Note: the PDK is modified. The flow below ran on IHP SG13G2 with a modified .lib file, in which the cells' delays, pin capacitances and power were randomly rescaled. The results are therefore not those of the original IHP SG13G2. The other PDK files (.lef, .gds, wire RC) are unchanged.

## src/rtl/multisim_pull_arbiter.sv

```systemverilog
// Round-robin arbiter that shares one pull-client word stream among N_REQ consumers,
// granting bursts of up to MAX_BURST words through a one-entry output register.
//
// state    | meaning
// ---------+---------------------------------------------------------------
// ST_IDLE  | no owner; arbitrate among req starting at ptr
// ST_GRANT | owner holds the channel; fetch words until burst ends or req drops
module multisim_pull_arbiter #(
    parameter int DATA_WIDTH = 64,
    parameter int N_REQ      = 4,
    parameter int MAX_BURST  = 4
) (
    input  logic                  clk,
    input  logic                  rst_n,
    input  logic                  up_vld,
    input  logic [DATA_WIDTH-1:0] up_data,
    output logic                  up_rdy,
    input  logic [N_REQ-1:0]      req,
    output logic [N_REQ-1:0]      gnt,
    output logic [N_REQ-1:0]      dn_vld,
    output logic [DATA_WIDTH-1:0] dn_data,
    input  logic [N_REQ-1:0]      dn_rdy
);

    localparam int IDX_W  = (N_REQ > 1) ? $clog2(N_REQ) : 1;
    localparam int BEAT_W = $clog2(MAX_BURST + 1);

    localparam logic [0:0] ST_IDLE  = 1'b0;
    localparam logic [0:0] ST_GRANT = 1'b1;

    logic [0:0]            state;
    logic [IDX_W-1:0]      owner;
    logic [IDX_W-1:0]      ptr;
    logic [BEAT_W-1:0]     beats;
    logic                  buf_vld;
    logic [DATA_WIDTH-1:0] buf_data;

    logic [N_REQ-1:0]      req_rot;
    logic                  pick_vld;
    logic [IDX_W-1:0]      pick_off;
    logic [IDX_W:0]        pick_sum;
    logic [IDX_W-1:0]      pick_idx;
    logic [IDX_W-1:0]      ptr_nxt;
    logic [N_REQ-1:0]      owner_oh;
    logic                  burst_done;
    logic                  accept;
    logic                  drain;
    logic                  rel;

    // Rotate so bit 0 corresponds to ptr; the lowest set bit is the next winner.
    always_comb begin
        req_rot  = N_REQ'({req, req} >> ptr);
        pick_vld = 1'b0;
        pick_off = '0;
        for (int i = N_REQ - 1; i >= 0; i--) begin
            if (req_rot[i]) begin
                pick_vld = 1'b1;
                pick_off = IDX_W'(i);
            end
        end
        pick_sum = {1'b0, ptr} + {1'b0, pick_off};
        if (pick_sum >= (IDX_W + 1)'(N_REQ)) begin
            pick_idx = IDX_W'(pick_sum - (IDX_W + 1)'(N_REQ));
        end else begin
            pick_idx = IDX_W'(pick_sum);
        end
        ptr_nxt = (pick_idx == IDX_W'(N_REQ - 1)) ? '0 : pick_idx + 1'b1;
    end

    always_comb begin
        owner_oh        = '0;
        owner_oh[owner] = 1'b1;
        burst_done      = (beats == BEAT_W'(MAX_BURST));
        up_rdy          = (state == ST_GRANT) && req[owner] && !burst_done &&
                          (!buf_vld || dn_rdy[owner]);
        accept          = up_vld && up_rdy;
        drain           = buf_vld && dn_rdy[owner];
        // Release only once nothing is left in flight for the owner.
        rel             = (state == ST_GRANT) && !accept && !(buf_vld && !drain) &&
                          (!req[owner] || burst_done);
        gnt             = (state == ST_GRANT) ? owner_oh : '0;
        dn_vld          = ((state == ST_GRANT) && buf_vld) ? owner_oh : '0;
        dn_data         = buf_data;
    end

    always_ff @(posedge clk or negedge rst_n) begin
        if (!rst_n) begin
            state    <= ST_IDLE;
            owner    <= '0;
            ptr      <= '0;
            beats    <= '0;
            buf_vld  <= 1'b0;
            buf_data <= '0;
        end else begin
            case (state)
                ST_IDLE: begin
                    if (pick_vld) begin
                        owner <= pick_idx;
                        beats <= '0;
                        ptr   <= ptr_nxt;
                        state <= ST_GRANT;
                    end
                end
                default: begin
                    if (accept) begin
                        buf_data <= up_data;
                        buf_vld  <= 1'b1;
                        beats    <= beats + 1'b1;
                    end else if (drain) begin
                        buf_vld <= 1'b0;
                    end
                    if (rel) begin
                        state <= ST_IDLE;
                    end
                end
            endcase
        end
    end

endmodule

```

## config.mk

```make
export PLATFORM = ihp-sg13g2
export DESIGN_NAME = multisim_pull_arbiter
export DESIGN_NICKNAME = d
export VERILOG_FILES = /design/src/rtl/multisim_pull_arbiter.sv
export SDC_FILE = /design/constraint.sdc
export NUM_CORES = 1
export LEC_CHECK = 0
export BUFFER_PORTS_ARGS = -buffer_cell sg13g2_buf_4
export CORE_MARGIN = 25
export CORE_UTILIZATION = 49
export CTS_CLUSTER_SIZE = 8
export DETAILED_ROUTE_END_ITERATION = 8
export LIB_FILES = /design/modified/sg13g2_stdcell_typ_1p20V_25C.lib
export PLACE_DENSITY = 0.83
export SYNTH_ARGS = -nofsm -noshare
export SYNTH_HDL_FRONTEND = slang
export SYNTH_SLANG_ARGS = --single-unit
export TNS_END_PERCENT = 100
```

## constraint.sdc

```tcl
create_clock -name clk -period 1.3 [get_ports clk]
set_input_delay 0.13 -clock clk [delete_from_list [all_inputs] [get_ports clk]]
set_output_delay 0.13 -clock clk [all_outputs]
set_load 0.01 [all_outputs]
```

## ihp-sg13g2_excerpts/config.mk

```make
# From ihp-sg13g2/config.mk (excerpt)
# The design's config.mk overrides what is set with ?=.
export DONT_USE_CELLS += \
sg13g2_lgcp_1 \
sg13g2_sighold \
sg13g2_slgcp_1 \
sg13g2_dfrbp_2
export MIN_ROUTING_LAYER    ?= Metal2
export MAX_ROUTING_LAYER    ?= Metal5
```

## ihp-sg13g2_excerpts/tech.lef

```lef
# From ihp-sg13g2/lef/sg13g2_tech.lef (excerpt)
LAYER Metal1
  TYPE ROUTING ;
  DIRECTION HORIZONTAL ;
  PITCH 0.42 ;
  WIDTH 0.16 ;
END Metal1
LAYER Metal2
  TYPE ROUTING ;
  DIRECTION VERTICAL ;
  PITCH 0.48 ;
  WIDTH 0.20 ;
END Metal2
LAYER Metal3
  TYPE ROUTING ;
  DIRECTION HORIZONTAL ;
  PITCH 0.42 ;
  WIDTH 0.20 ;
END Metal3
LAYER Metal4
  TYPE ROUTING ;
  DIRECTION VERTICAL ;
  PITCH 0.48 ;
  WIDTH 0.20 ;
END Metal4
LAYER Metal5
  TYPE ROUTING ;
  DIRECTION HORIZONTAL ;
  PITCH 0.42 ;
  WIDTH 0.20 ;
END Metal5
# From ihp-sg13g2/lef/sg13g2_stdcell.lef (excerpt)
SITE CoreSite
  CLASS CORE ;
  SIZE 0.48 BY 3.78 ;
END CoreSite
```

## ihp-sg13g2_excerpts/setRC.tcl

```tcl
# From ihp-sg13g2/setRC.tcl (excerpt)
# kohm/um and pF/um, for estimates until the routed wires are extracted.
set_layer_rc -layer Metal2 -resistance 2.53519E-03 -capacitance 1.69121E-04
set_layer_rc -layer Metal3 -resistance 1.54329E-03 -capacitance 1.82832E-04
set_layer_rc -layer Metal4 -resistance 6.31424E-04 -capacitance 1.66454E-04
set_layer_rc -layer Metal5 -resistance 6.84051E-04 -capacitance 8.57431E-05
set_wire_rc -signal -resistance 2.07259E-03 -capacitance 1.73072E-04
set_wire_rc -clock -resistance 2.48603E-03 -capacitance 1.44812E-04
```

## ihp-sg13g2_excerpts/modified/cells.lib

```liberty
/* modified .lib: these are not the original PDK's values */
/* An excerpt, not the whole library; the values are the modified ones that the flow read. Cells:
   for some kinds of gate, the type with the most total area after synthesis (run 1). Some cells of
   the worst setup path after layout (run 1) are included. Some of that path's arcs have their delay
   table, with only the index points near the path's slews and loads. The other tables are samples,
   cut to their first index points. Other cells, attributes and tables are omitted. */
/* /design/modified/sg13g2_stdcell_typ_1p20V_25C.lib (modified) */
library (sg13g2_stdcell_typ_1p20V_25C) {
  delay_model : table_lookup;
  capacitive_load_unit (1,pf);
  leakage_power_unit : "1pW";
  time_unit : "1ns";
  voltage_unit : "1V";
  nom_voltage : 1.2;
  power_lut_template (POWER_7x7ds1) {
    variable_1 : input_transition_time;
    variable_2 : total_output_net_capacitance;
  }
  lu_table_template (TIMING_DELAY_7x7ds1) {
    variable_1 : input_net_transition;
    variable_2 : total_output_net_capacitance;
  }
  power_lut_template (passive_POWER_7x1ds1) {
    variable_1 : input_transition_time;
  }
  cell (sg13g2_a21oi_1) {
    area : 9.072;
    cell_leakage_power : 116.767;
    pin (Y) {
      direction : "output";
      function : "!((A1*A2)+B1)";
      timing () {
        related_pin : "A1";
        timing_sense : negative_unate;
        timing_type : combinational;
        cell_rise (TIMING_DELAY_7x7ds1) {
          index_1 ("0.0186, 0.0966");
          index_2 ("0.001, 0.0234, 0.039");
          values ( \
            "0.0304916, 0.116157, 0.174678", \
            "0.0472211, 0.137255, 0.196052" \
          );
        }
      }
    }
    pin (A1) {
      direction : "input";
      capacitance : 0.00373726;
    }
    pin (A2) {
      direction : "input";
      capacitance : 0.00378137;
    }
    pin (B1) {
      direction : "input";
      capacitance : 0.00356908;
    }
  }
  cell (sg13g2_and2_1) {
    area : 9.072;
    cell_leakage_power : 151.371;
    pin (X) {
      direction : "output";
      function : "(A*B)";
      timing () {
        related_pin : "A";
        timing_sense : positive_unate;
        timing_type : combinational;
        cell_rise (TIMING_DELAY_7x7ds1) {
          index_1 ("0.0186, 0.0966");
          index_2 ("0.001, 0.0234");
          values ( \
            "0.0696124, 0.141836", \
            "0.103412, 0.176657" \
          );
        }
      }
    }
    pin (A) {
      direction : "input";
      capacitance : 0.00231373;
    }
    pin (B) {
      direction : "input";
      capacitance : 0.00230787;
    }
  }
  cell (sg13g2_buf_2) {
    area : 9.072;
    pin (X) {
      direction : "output";
      function : "A";
      timing () {
        related_pin : "A";
        timing_sense : positive_unate;
        timing_type : combinational;
        cell_rise (TIMING_DELAY_7x7ds1) {
          index_1 ("0.0966, 0.174, 0.3294");
          index_2 ("0.001, 0.0468, 0.078");
          values ( \
            "0.0972487, 0.171312, 0.216778", \
            "0.122442, 0.198046, 0.243582", \
            "0.158904, 0.238906, 0.2837" \
          );
        }
      }
    }
    pin (A) {
      direction : "input";
      capacitance : 0.00301215;
    }
  }
  cell (sg13g2_buf_4) {
    area : 14.5152;
    pin (X) {
      direction : "output";
      function : "A";
      timing () {
        related_pin : "A";
        timing_sense : positive_unate;
        timing_type : combinational;
        cell_rise (TIMING_DELAY_7x7ds1) {
          index_1 ("0.0186, 0.0966, 0.174");
          index_2 ("0.001, 0.0936");
          values ( \
            "0.0736972, 0.152331", \
            "0.117064, 0.196928", \
            "0.147752, 0.230187" \
          );
        }
      }
    }
    pin (A) {
      direction : "input";
      capacitance : 0.00425747;
    }
  }
  cell (sg13g2_buf_8) {
    area : 23.5872;
    cell_leakage_power : 1316.11;
    pin (X) {
      direction : "output";
      function : "A";
      internal_power () {
        related_pin : "A";
        rise_power (POWER_7x7ds1) {
          index_1 ("0.0186, 0.0966, 0.174");
          index_2 ("0.001, 0.1872");
          values ( \
            "0.0258342, 0.0287888", \
            "0.0253253, 0.0273698", \
            "0.0256433, 0.0269419" \
          );
        }
      }
    }
    pin (A) {
      direction : "input";
      capacitance : 0.00985065;
    }
  }
  cell (sg13g2_dfrbpq_1) {
    area : 48.9888;
    cell_leakage_power : 842.351;
    pin (Q) {
      direction : "output";
      function : "IQ";
      timing () {
        related_pin : "CLK";
        timing_sense : non_unate;
        timing_type : rising_edge;
        cell_rise (TIMING_DELAY_7x7ds1) {
          index_1 ("0.0186, 0.0966");
          index_2 ("0.0234, 0.039");
          values ( \
            "0.188323, 0.225141", \
            "0.220747, 0.257664" \
          );
        }
      }
    }
    pin (CLK) {
      direction : "input";
      capacitance : 0.00238192;
      internal_power () {
        rise_power (passive_POWER_7x1ds1) {
          index_1 ("0.0186, 0.0966");
          values ( \
            "0.0143608, 0.0138587" \
          );
        }
      }
    }
    pin (D) {
      direction : "input";
      capacitance : 0.00122087;
    }
    pin (RESET_B) {
      direction : "input";
      capacitance : 0.00437453;
    }
    ff (IQ,IQN) {
      clear : "RESET_B'";
      clocked_on : "CLK";
      next_state : "D";
    }
  }
  cell (sg13g2_inv_1) {
    area : 5.4432;
    cell_leakage_power : 77.4939;
    pin (Y) {
      direction : "output";
      function : "!(A)";
      timing () {
        related_pin : "A";
        timing_sense : negative_unate;
        timing_type : combinational;
        cell_fall (TIMING_DELAY_7x7ds1) {
          index_1 ("0.0186, 0.0966");
          index_2 ("0.001, 0.0234, 0.039");
          values ( \
            "0.0174977, 0.0634904, 0.093815", \
            "0.0349221, 0.103708, 0.136824" \
          );
        }
      }
    }
    pin (A) {
      direction : "input";
      capacitance : 0.00249468;
    }
  }
  cell (sg13g2_mux2_1) {
    area : 18.144;
    cell_leakage_power : 374.435;
    pin (X) {
      direction : "output";
      function : "(!S*A0)+(S*A1)";
      timing () {
        related_pin : "A0";
        timing_sense : positive_unate;
        timing_type : combinational;
        cell_rise (TIMING_DELAY_7x7ds1) {
          index_1 ("0.0186, 0.0966");
          index_2 ("0.001, 0.0234, 0.039");
          values ( \
            "0.0528785, 0.100146, 0.129856", \
            "0.0766482, 0.124138, 0.153913" \
          );
        }
      }
      internal_power () {
        related_pin : "S";
        rise_power (POWER_7x7ds1) {
          index_1 ("0.0186, 0.0966, 0.174");
          index_2 ("0.001, 0.0234");
          values ( \
            "0.00780602, 0.00813334", \
            "0.00772747, 0.00803819", \
            "0.00770064, 0.00795047" \
          );
        }
      }
    }
    pin (A0) {
      direction : "input";
      capacitance : 0.00328105;
    }
    pin (A1) {
      direction : "input";
      capacitance : 0.00340384;
    }
    pin (S) {
      direction : "input";
      capacitance : 0.00595937;
    }
  }
  cell (sg13g2_nand2_1) {
    area : 7.2576;
    cell_leakage_power : 142.18;
    pin (Y) {
      direction : "output";
      function : "!(A*B)";
      timing () {
        related_pin : "A";
        timing_sense : negative_unate;
        timing_type : combinational;
        cell_rise (TIMING_DELAY_7x7ds1) {
          index_1 ("0.0186, 0.0966");
          index_2 ("0.001, 0.0234");
          values ( \
            "0.0154482, 0.059065", \
            "0.0297198, 0.0880688" \
          );
        }
      }
    }
    pin (A) {
      direction : "input";
      capacitance : 0.00305909;
    }
    pin (B) {
      direction : "input";
      capacitance : 0.00315681;
    }
  }
  cell (sg13g2_nor2_1) {
    area : 7.2576;
    cell_leakage_power : 95.362;
    pin (Y) {
      direction : "output";
      function : "!(A+B)";
    }
    pin (A) {
      direction : "input";
      capacitance : 0.00288865;
    }
    pin (B) {
      direction : "input";
      capacitance : 0.00277311;
    }
  }
  cell (sg13g2_nor3_1) {
    area : 9.072;
    pin (Y) {
      direction : "output";
      function : "!(A+B+C)";
      timing () {
        related_pin : "B";
        timing_sense : negative_unate;
        timing_type : combinational;
        cell_rise (TIMING_DELAY_7x7ds1) {
          index_1 ("0.0186, 0.0966");
          index_2 ("0.001, 0.0234");
          values ( \
            "0.0713288, 0.270165", \
            "0.0964829, 0.298894" \
          );
        }
      }
    }
    pin (A) {
      direction : "input";
      capacitance : 0.00286043;
    }
    pin (B) {
      direction : "input";
      capacitance : 0.00287115;
    }
    pin (C) {
      direction : "input";
      capacitance : 0.00275382;
    }
  }
  cell (sg13g2_o21ai_1) {
    area : 9.072;
    cell_leakage_power : 221.62;
    pin (Y) {
      direction : "output";
      function : "!((A1+A2)*B1)";
      timing () {
        related_pin : "A1";
        timing_sense : negative_unate;
        timing_type : combinational;
        cell_rise (TIMING_DELAY_7x7ds1) {
          index_1 ("0.0186, 0.0966");
          index_2 ("0.001, 0.0234, 0.039");
          values ( \
            "0.0474575, 0.158775, 0.234999", \
            "0.0676973, 0.181783, 0.258207" \
          );
        }
      }
    }
    pin (A1) {
      direction : "input";
      capacitance : 0.00404586;
    }
    pin (A2) {
      direction : "input";
      capacitance : 0.00400872;
    }
    pin (B1) {
      direction : "input";
      capacitance : 0.00385156;
    }
  }
  cell (sg13g2_or2_1) {
    area : 9.072;
    cell_leakage_power : 201.066;
    pin (X) {
      direction : "output";
      function : "(A+B)";
      timing () {
        related_pin : "A";
        timing_sense : positive_unate;
        timing_type : combinational;
        cell_rise (TIMING_DELAY_7x7ds1) {
          index_1 ("0.0186, 0.0966, 0.174");
          index_2 ("0.001, 0.0234");
          values ( \
            "0.049039, 0.106437", \
            "0.0813714, 0.139224", \
            "0.102222, 0.160832" \
          );
        }
      }
    }
    pin (A) {
      direction : "input";
      capacitance : 0.00237;
    }
    pin (B) {
      direction : "input";
      capacitance : 0.00220524;
    }
  }
  cell (sg13g2_xor2_1) {
    area : 14.5152;
    cell_leakage_power : 238.414;
    pin (X) {
      direction : "output";
      function : "(A^B)";
      timing () {
        related_pin : "A";
        timing_sense : non_unate;
        timing_type : combinational;
        cell_rise (TIMING_DELAY_7x7ds1) {
          index_1 ("0.0186, 0.0966, 0.174");
          index_2 ("0.001, 0.0234");
          values ( \
            "0.0387593, 0.12584", \
            "0.0576441, 0.147686", \
            "0.069201, 0.166076" \
          );
        }
      }
    }
    pin (A) {
      direction : "input";
      capacitance : 0.00465367;
    }
    pin (B) {
      direction : "input";
      capacitance : 0.00415984;
    }
  }
}
```

Results with the modified .lib:
**Cells and area after synthesis (run 1), for the excerpt's cell types**

Instances and area:

| cell | count | area of all instances (um^2) |
|---|---|---|
| dfrbpq_1 | 73 | 3,576.2 |
| mux2_1 | 69 | 1,251.9 |
| buf_8 | 6 | 141.5 |
| o21ai_1 | 11 | 99.8 |
| nor2_1 | 10 | 72.6 |
| nand2_1 | 8 | 58.1 |
| inv_1 | 10 | 54.4 |
| a21oi_1 | 5 | 45.4 |
| buf_2 | 4 | 36.3 |
| nor3_1 | 4 | 36.3 |
| or2_1 | 4 | 36.3 |
| and2_1 | 2 | 18.1 |
| xor2_1 | 1 | 14.5 |
| types not in the excerpt (12) | 23 | 272.0 |
| all cells | 230 | 5,713.4 |

**Worst setup path after layout (run 1), arc by arc**

Extracted parasitics: loads include the wires, and delays are computed at the effective capacitance, not at the whole load.

- Kind: flip-flop to output port
- Clock arrival at the launching flip-flop: 0.3608 ns

Arc by arc:

| cell | arc | transitions | input wire delay (ns) | input slew (ns) | fanout | load (pF) | cell delay (ns) | output arrival (ns) |
|---|---|---|---|---|---|---|---|---|
| dfrbpq_1 | CLK->Q | rise->rise | 0.0000 | 0.0348 | 4 | 0.0316 | 0.2141 | 0.5749 |
| buf_2 | A->X | rise->rise | 0.0003 | 0.1136 | 6 | 0.0252 | 0.1418 | 0.7171 |
| inv_1 | A->Y | rise->fall | 0.0004 | 0.0655 | 4 | 0.0180 | 0.0731 | 0.7906 |
| nor3_1 | B->Y | fall->rise | 0.0001 | 0.0619 | 1 | 0.0050 | 0.1209 | 0.9116 |
| buf_4 | A->X | rise->rise | 0.0000 | 0.1056 | 1 | 0.0156 | 0.1332 | 1.0448 |

- Data arrival time: 1.0451 ns
- Data required time: 1.1700 ns
- Path slack: 0.1249 ns

Results with the modified .lib:
==> results of run 1 <==
## flip-flops by register name, indices dropped and copies added, names as in the netlist
signal,count
beats,3
buf_vld,1
dn_data,64
owner,2
ptr,2
state,1
## synth_stat cells, drive strengths merged
cell type | number | area share (%)
a21o | 2 | 0.44
a21oi | 5 | 0.79
a221oi | 1 | 0.25
a22oi | 4 | 0.76
and2 | 2 | 0.32
buf | 10 | 3.1
dfrbpq | 73 | 63
inv | 11 | 1.1
mux2 | 69 | 22
mux4 | 1 | 0.67
nand2 | 9 | 1.2
nand2b | 2 | 0.32
nand3 | 3 | 0.48
nand4 | 3 | 0.57
nor2 | 10 | 1.3
nor2b | 2 | 0.32
nor3 | 4 | 0.64
nor4 | 1 | 0.19
o21ai | 11 | 1.7
or2 | 4 | 0.64
or3 | 2 | 0.44
xor2 | 1 | 0.25
## metal layers
metal   routed length (µm)  global-route usage (%)  vias to the layer above
Metal5                  10                       0                        -
Metal4                 407                       0                        2
Metal3                6840                    13.3                       74
Metal2                9430                    24.8                     1301
Metal1                   -                       -                     1383
## layout by cell type (no fill, tap or decap)
cell type,count
buf_4,149
dfrbpq_1,73
mux2_1,69
dlygate4sd3_1,67
buf_1,22
buf_8,17
inv_1,16
o21ai_1,11
nor2_1,10
nand2_1,8
buf_2,7
a21oi_1,5
or2_1,4
a22oi_1,4
nor3_1,3
nand3_1,3
nand4_1,3
inv_2,2
or3_1,2
nand2b_1,2
nor2b_1,2
a21o_1,2
and2_1,2
nor3_2,1
mux4_1,1
nor4_1,1
nand2_2,1
xor2_1,1
a221oi_1,1
## cell type report
type                            instances  area, µm²
Sequential cell                        73       3580
Inverter                               11       63.5
Fill cell                             367       1920
Clock inverter                          7       38.1
Multi-Input combinational cell        136       1910
Timing Repair Buffer                  245       3490
Clock buffer                           17        392
## kinds of logic after synthesis
logic type,after synthesis
flops,73
mux,70
buf+inv,21
xor+xnor,1
simple gates,42
compound gates,23
## metrics by stage
step | util, % | hold WS [ps] | instances
2_1_floorplan | - | 212 | 230
3_3_place_gp | 69.7 | 245 | 398
3_5_place_dp | 69.7 | 246 | 398
4_1_cts | 82.9 | 1.99 | 488
5_1_grt | 83.2 | 14.4 | 489
6_report | 83.2 | 32.7 | 489
## power by group
group / total, mW / switching [mW] / internal [mW]
registers: 6.55 / 0.576 / 5.97
clock network: 1.29 / 0.621 / 0.668
logic: 3.08 / 1.38 / 1.70
## repair_timing
item,CTS,global route
setup endpoints to repair,0,3
endpoints found under the hold margin,70,1
gates resized for setup,0,3
hold buffers,66,1
## worst max path at each step
stage | start | endpoint | slack, ps | depth (start not counted)
finish | owner[0] | gnt[1] | 120 | 4
detailed placement | owner[0] | dn_data[29] | 160 | 8
global placement | owner[0] | dn_data[34] | 210 | 8
CTS | owner[0] | dn_vld[1] | 30 | 4
floorplan | owner[0] | dn_data[22] | 310 | 9
global route | owner[0] | up_rdy | 20 | 5
## worst max-delay path, cell delays in order, from the launching register on
cell and delay, ps:
dfrbpq_1 210, buf_2 140, inv_1 70, nor3_1 120, buf_4 130
==> impl_results.md, run 1 <==
- Status: complete, but fails checks
- Violations in the final reports: max-fanout violations
- Share of synthesized cell area in and, or, nand and nor gates: under 10%
- Worst Path Arrival: 1050 ps
- Hold Path Class: in -> reg
- Worst Skew: 5.12 ps
- Number of well taps: 0
- Final wirelength: 16.7 mm
- Fin worst setup slack: around 120 ps
- Relative slew slack: 89.3%
- CTS H-Tree Depth: 4
- Required time of the worst setup path: between 1000 and 1500 ps
- Leak: 374 nW
- Net count reported at finish: 559
- Post-place setup slack: 162 ps
- Initial DRC count: between 150 and 200
- Number of post-CTS setup repair buffers: 0
- Yosys warnings: 1
- End point of the worst hold path: owner[1]
- Critical Path End Type: output pin
- GR Util All Layers: 9.18%
- Overall via count from detail_route: roughly 2.8k
- Final number of setup-violating endpoints: 0
- Vias in the first global route: 2960
- Number of cell rows: 28
- Net count after synthesis: slightly above 300
- Number of sinks handled by clock tree synthesis: 73
- Hold_sp: req[1]
- Maximum buffer depth of the clock tree: 2
- R2r startpoint: owner[0]
- Last weighted congestion value of the routability-driven placer: roughly 0.59
- Min Tclk post-route: 1180 ps
- Setup slack of the worst register-to-register path: ~120 ps
- DRC violation count after routing: 0
- Post-DR vias/cell: roughly 5.6
- Syn Std Cell Area: roughly 5700 µm²
- Layout Cell Area excl Fill: between 9000 and 10000 µm²
- Final total negative setup slack: 0 ps
- Length of the first detailed-routing pass in iterations: 4
- Reg-to-reg endpoint: dn_data[27]
- Syn Area/Cell: roughly 25 µm²
- Max rail drop VDD: ~9.6 mV
- Xor and xnor fraction of the mapped netlist area: less than 1%
- Unique cell type count in the Yosys netlist: 25
- Die area: ~25000 µm²
- Overall overflow remaining after global route: 0
- Synth Register Bits: 73
- Launching element type of the critical path: flop
- # diodes: 0
- I/O Buffers: approximately 150
- Die Y: 158 µm
- Placed instance area: 7930 µm²
- Worst-Skew Late Latency: approximately 360 ps
- Multiplexer share of the synthesized area: ~23%
- Final Hold Vio Count: 0
- Proportion of synthesized chip area in sequential cells: between 60 and 70%
- Worst-path clk slew: approximately 30 ps
- RSZ-0062 raised after global routing: no
- CP Class: reg -> out
- F_max: about 850 MHz
- Area fraction in compound gates after synthesis: 4.00%
- Combinational family with the most area after synthesis: multiplexers
- Worst Tran Pin Value: approximately 270 ps
- Area of the core: 11400 µm²
- Area growth from synthesis to final layout: 65.6%
- I/O pin total: roughly 150
- Largest net degree at the start of global routing: 17
- Global-route wire length before repair: roughly 24 mm
- Number of instances on the worst hold path: 5
- Number of buffers created by CTS: 17
- Depth of the worst register-to-register path: 8
- Routed wire per std cell: around 34 µm
- Cell Pwr Density: roughly 1200 nW/µm²
- PnR Total Power: 10.9 mW
- Initial antenna violation count: 0
- Max-cap viol count: 0
- Placed wire-length estimate after detailed placement: 11.5 mm
- Count of antenna-violating nets left after detailed routing: 0
- Share of the cycle needed by the critical path after routing: 90.4%
- Clock tree from TritonCTS: built
- Clock tree root driver cell: buf_4
- Die Span X: around 160 µm
- Pins over their fanout limit: 1
- Starting Density: between 50% and 60%
- Cell count after synthesis: 230
- Number of max-slew violations in the final report: 0
- Fraction of layout instances using a drive strength above 1: a little over a third
- CP max FO: 6
Power figures use the tool's default switching activity.
==> run 2, diff against run 1 <==
--- a/config.mk
+++ b/config.mk
@@ -8,9 +8,9 @@
 export BUFFER_PORTS_ARGS = -buffer_cell sg13g2_buf_4
 export CORE_MARGIN = 25
-export CORE_UTILIZATION = 49
+export CORE_UTILIZATION = 40
 export CTS_CLUSTER_SIZE = 8
 export DETAILED_ROUTE_END_ITERATION = 8
 export LIB_FILES = /design/modified/sg13g2_stdcell_typ_1p20V_25C.lib
-export PLACE_DENSITY = 0.83
+export PLACE_DENSITY = 0.7
 export SYNTH_ARGS = -nofsm -noshare
 export SYNTH_HDL_FRONTEND = slang
==> constraint.sdc (replaced) <==
create_clock -name clk -period 1.3 [get_ports clk]
set_input_delay 0.26 -clock clk [delete_from_list [all_inputs] [get_ports clk]]
set_output_delay 0.26 -clock clk [all_outputs]
set_load 0.01 [all_outputs]
Results with the modified .lib:
==> run 2 against run 1 <==
  * The run still ends with max-fanout violations unresolved
  * Die area increased by 15%
  * Final cell count down 10%
  * Clock power decreased by 4%
  * Register-to-register slack is essentially flat
  * Sequential power barely moved
  * Global-route usage shrank 2.8 points
  * Via count fell by 14%
  * Largest cell class unchanged
  * Highest routed layer is now Metal4
==> impl_results.md, run 2 (synthesized netlist as in run 1, its figures left out) <==
- Number of instances on the worst hold path: 2 (was 5)
- Number of max-slew violations in the final report: 0 (unchanged)
- Placed wire-length estimate after detailed placement: 11.3 mm (was 11.5 mm)
- Net count reported at finish: 508 (was 559)
- Cell Pwr Density: 1240 nW/µm² (was 1150 nW/µm²)
- Post-place setup slack: 128 ps (was 162 ps)
- Max rail drop VDD: 15.9 mV (was 9.62 mV)
- Global-route wire length before repair: 19.7 mm (was 24.1 mm)
- Worst-case hold slack: 48.0 ps (was 32.7 ps)
- Number of buffers created by CTS: 17 (unchanged)
- Maximum buffer depth of the clock tree: 2 (unchanged)
- Share of the cycle needed by the critical path after routing: 96.6% (was 90.4%)
- Leak: 591 nW (was 374 nW)
- Overall via count from detail_route: 2364 (was 2760)
- Total instance count after detailed placement: 401 (was 398)
- Top Layer Used: Metal4 (was Metal5)
- Initial antenna violation count: 0 (unchanged)
- Layout Cell Area excl Fill: 8600 µm² (was 9460 µm²)
- Routed wire per std cell: 30.7 µm (was 34.1 µm)
- Final total negative setup slack: 0 ps (unchanged)
- Number of well taps: 0 (unchanged)
- Min Tclk post-route: 1260 ps (was 1180 ps)
- Worst-Skew Late Latency: 360 ps (about the same)
- Launching element type of the critical path: flop (unchanged)
- RSZ-0062 raised after global routing: yes (was no)
- CTS H-Tree Depth: 4 (unchanged)
- Final Hold Vio Count: 0 (unchanged)
- I/O Buffers: 147 (unchanged)
- Worst Tran Pin Value: 231 ps (was 269 ps)
- Depth of the worst register-to-register path: 9 (was 8)
- Placed instance area: 7970 µm² (was 7930 µm²)
- Post-DR vias/cell: 5.40 (was 5.64)
- Hold_sp: up_data[34] (was req[1])
- Number of sinks handled by clock tree synthesis: 73 (unchanged)
- Most frequent cells in the layout: 149 x buf_4, 69 x mux2_1, 69 x dfrbpq_1 (was 149 x buf_4, 73 x dfrbpq_1, 69 x mux2_1)
- Metal3 routed wirelength: 6.14 mm (was 6.84 mm)
- Sum of Metal4 wire segment lengths after detailed routing: 54 µm (was 407 µm)
- Setup slack of the worst register-to-register path: 130 ps (was 120 ps)
- Final Core Density: 61.7% (was 83.2%)
- PnR Total Power: 10.7 mW (was 10.9 mW)
- Initial DRC count: 81 (was 175)
- CP max FO: 6 (unchanged)
- Area growth from synthesis to final layout: 50.6% (was 65.6%)
- Area of the core: 13900 µm² (was 11400 µm²)
- Number of flip-flops under the largest register name: 64 (unchanged)
- Die Span X: 170 µm (was 158 µm)
- Status: complete, but fails checks (unchanged)
- Hold Path Class: in -> reg (unchanged)
- Die area: 28700 µm² (was 25000 µm²)
- Number of cell rows: 31 (was 28)
- CP Class: reg -> out (unchanged)
- Die Y: 170 µm (was 158 µm)
- F_max: 796 MHz (was 851 MHz)
- # diodes: 0 (unchanged)
- Max-cap viol count: 0 (unchanged)
- Critical Path End Type: output pin (unchanged)
- DRC violation count after routing: 0 (unchanged)
- Reg-to-reg endpoint: dn_data[24] (was dn_data[27])
- Worst Skew: 6.39 ps (was 5.12 ps)
- Clock tree root driver cell: buf_4 (unchanged)
- Starting Density: 41.0% (was 50.2%)
- GR Util All Layers: 6.38% (was 9.18%)
- Violations in the final reports: max-fanout violations (unchanged)
- End point of the worst hold path: dn_data[34] (was owner[1])
- Worst-path clk slew: 30 ps (about the same)
- Fin worst setup slack: 43.7 ps (was 125 ps)
- Clock tree from TritonCTS: built (unchanged)
- Final Instance Count excl. Fillers: 438 (was 489)
- Overall overflow remaining after global route: 0 (unchanged)
- Worst Path Arrival: 1000 ps (was 1050 ps)
- Final wirelength: 13.4 mm (was 16.7 mm)
- Vias in the first global route: 2539 (was 2960)
- Metal2 wire length: 7.24 mm (was 9.43 mm)
- Relative slew slack: 90.8% (was 89.3%)
- I/O pin total: 148 (unchanged)
- Pins over their fanout limit: 1 (unchanged)
- Required time of the worst setup path: 1040 ps (was 1170 ps)
- Fraction of layout instances using a drive strength above 1: 42.9% (was 36.2%)
- Largest net degree at the start of global routing: 17 (unchanged)
- Last weighted congestion value of the routability-driven placer: 0.572 (was 0.592)
- Final number of setup-violating endpoints: 0 (unchanged)
- Count of antenna-violating nets left after detailed routing: 0 (unchanged)
- Leading cell type in the layout, fill and taps excluded: buf_4 (unchanged)
- R2r startpoint: owner[0] (unchanged)
- Length of the first detailed-routing pass in iterations: 4 (unchanged)
## run 2: cell count changes in the layout (fill, tap and decap cells not counted), sizes merged
cell,before,now
dlygate4sd3,67,8
buf,195,203
## run 2: cell type report
cell class                 count  area, µm²
clock buffer                  17        392
clock inverter                 7       38.1
fill                         669       5350
inverter                      11       63.5
multi-input combinational    136       1920
sequential                    73       3580
timing repair buffer         194       2610
## run 2: what timing repair did
action / in CTS / in global routing
pin swaps: 0 / 2
hold endpoints to repair: 0 / 8
setup endpoints to repair: 5 / 7
hold buffers: 0 / 8
resized for setup: 5 / 5
setup buffers: 1 / 4
## run 2: report_power, final
part | internal [mW] | switching, mW
registers | 5.99 | 0.529
logic | 1.67 | 1.24
clock network | 0.668 | 0.574
## run 2: how the worst max path moves through the flow
stage | slack, ps | cells after the start | end | startpoint
after global placement | 150 | 9 | dn_data[50] | dn_rdy[1]
after floorplan | 310 | 9 | dn_data[22] | owner[0]
after CTS | 4 | 4 | up_rdy | owner[1]
final | 40 | 5 | up_rdy | owner[0]
after global routing | -30 | 5 | up_rdy | owner[0]
after detailed placement | 130 | 9 | dn_data[10] | dn_rdy[1]
## run 2: worst max-delay path, stage by stage (launching register included)
cell and delay, ps:
dfrbpq_2 200, mux2_1 130, or3_1 130, nand4_1 50
inv_2 40, buf_8 80
## run 2: layer usage
| metal | vias to the layer above | GRT usage, % |
|---|---|---|
| Metal5 | - | 0 |
| Metal4 | 0 | 0 |
| Metal3 | 18 | 10.6 |
| Metal2 | 1057 | 15.5 |
| Metal1 | 1289 | - |
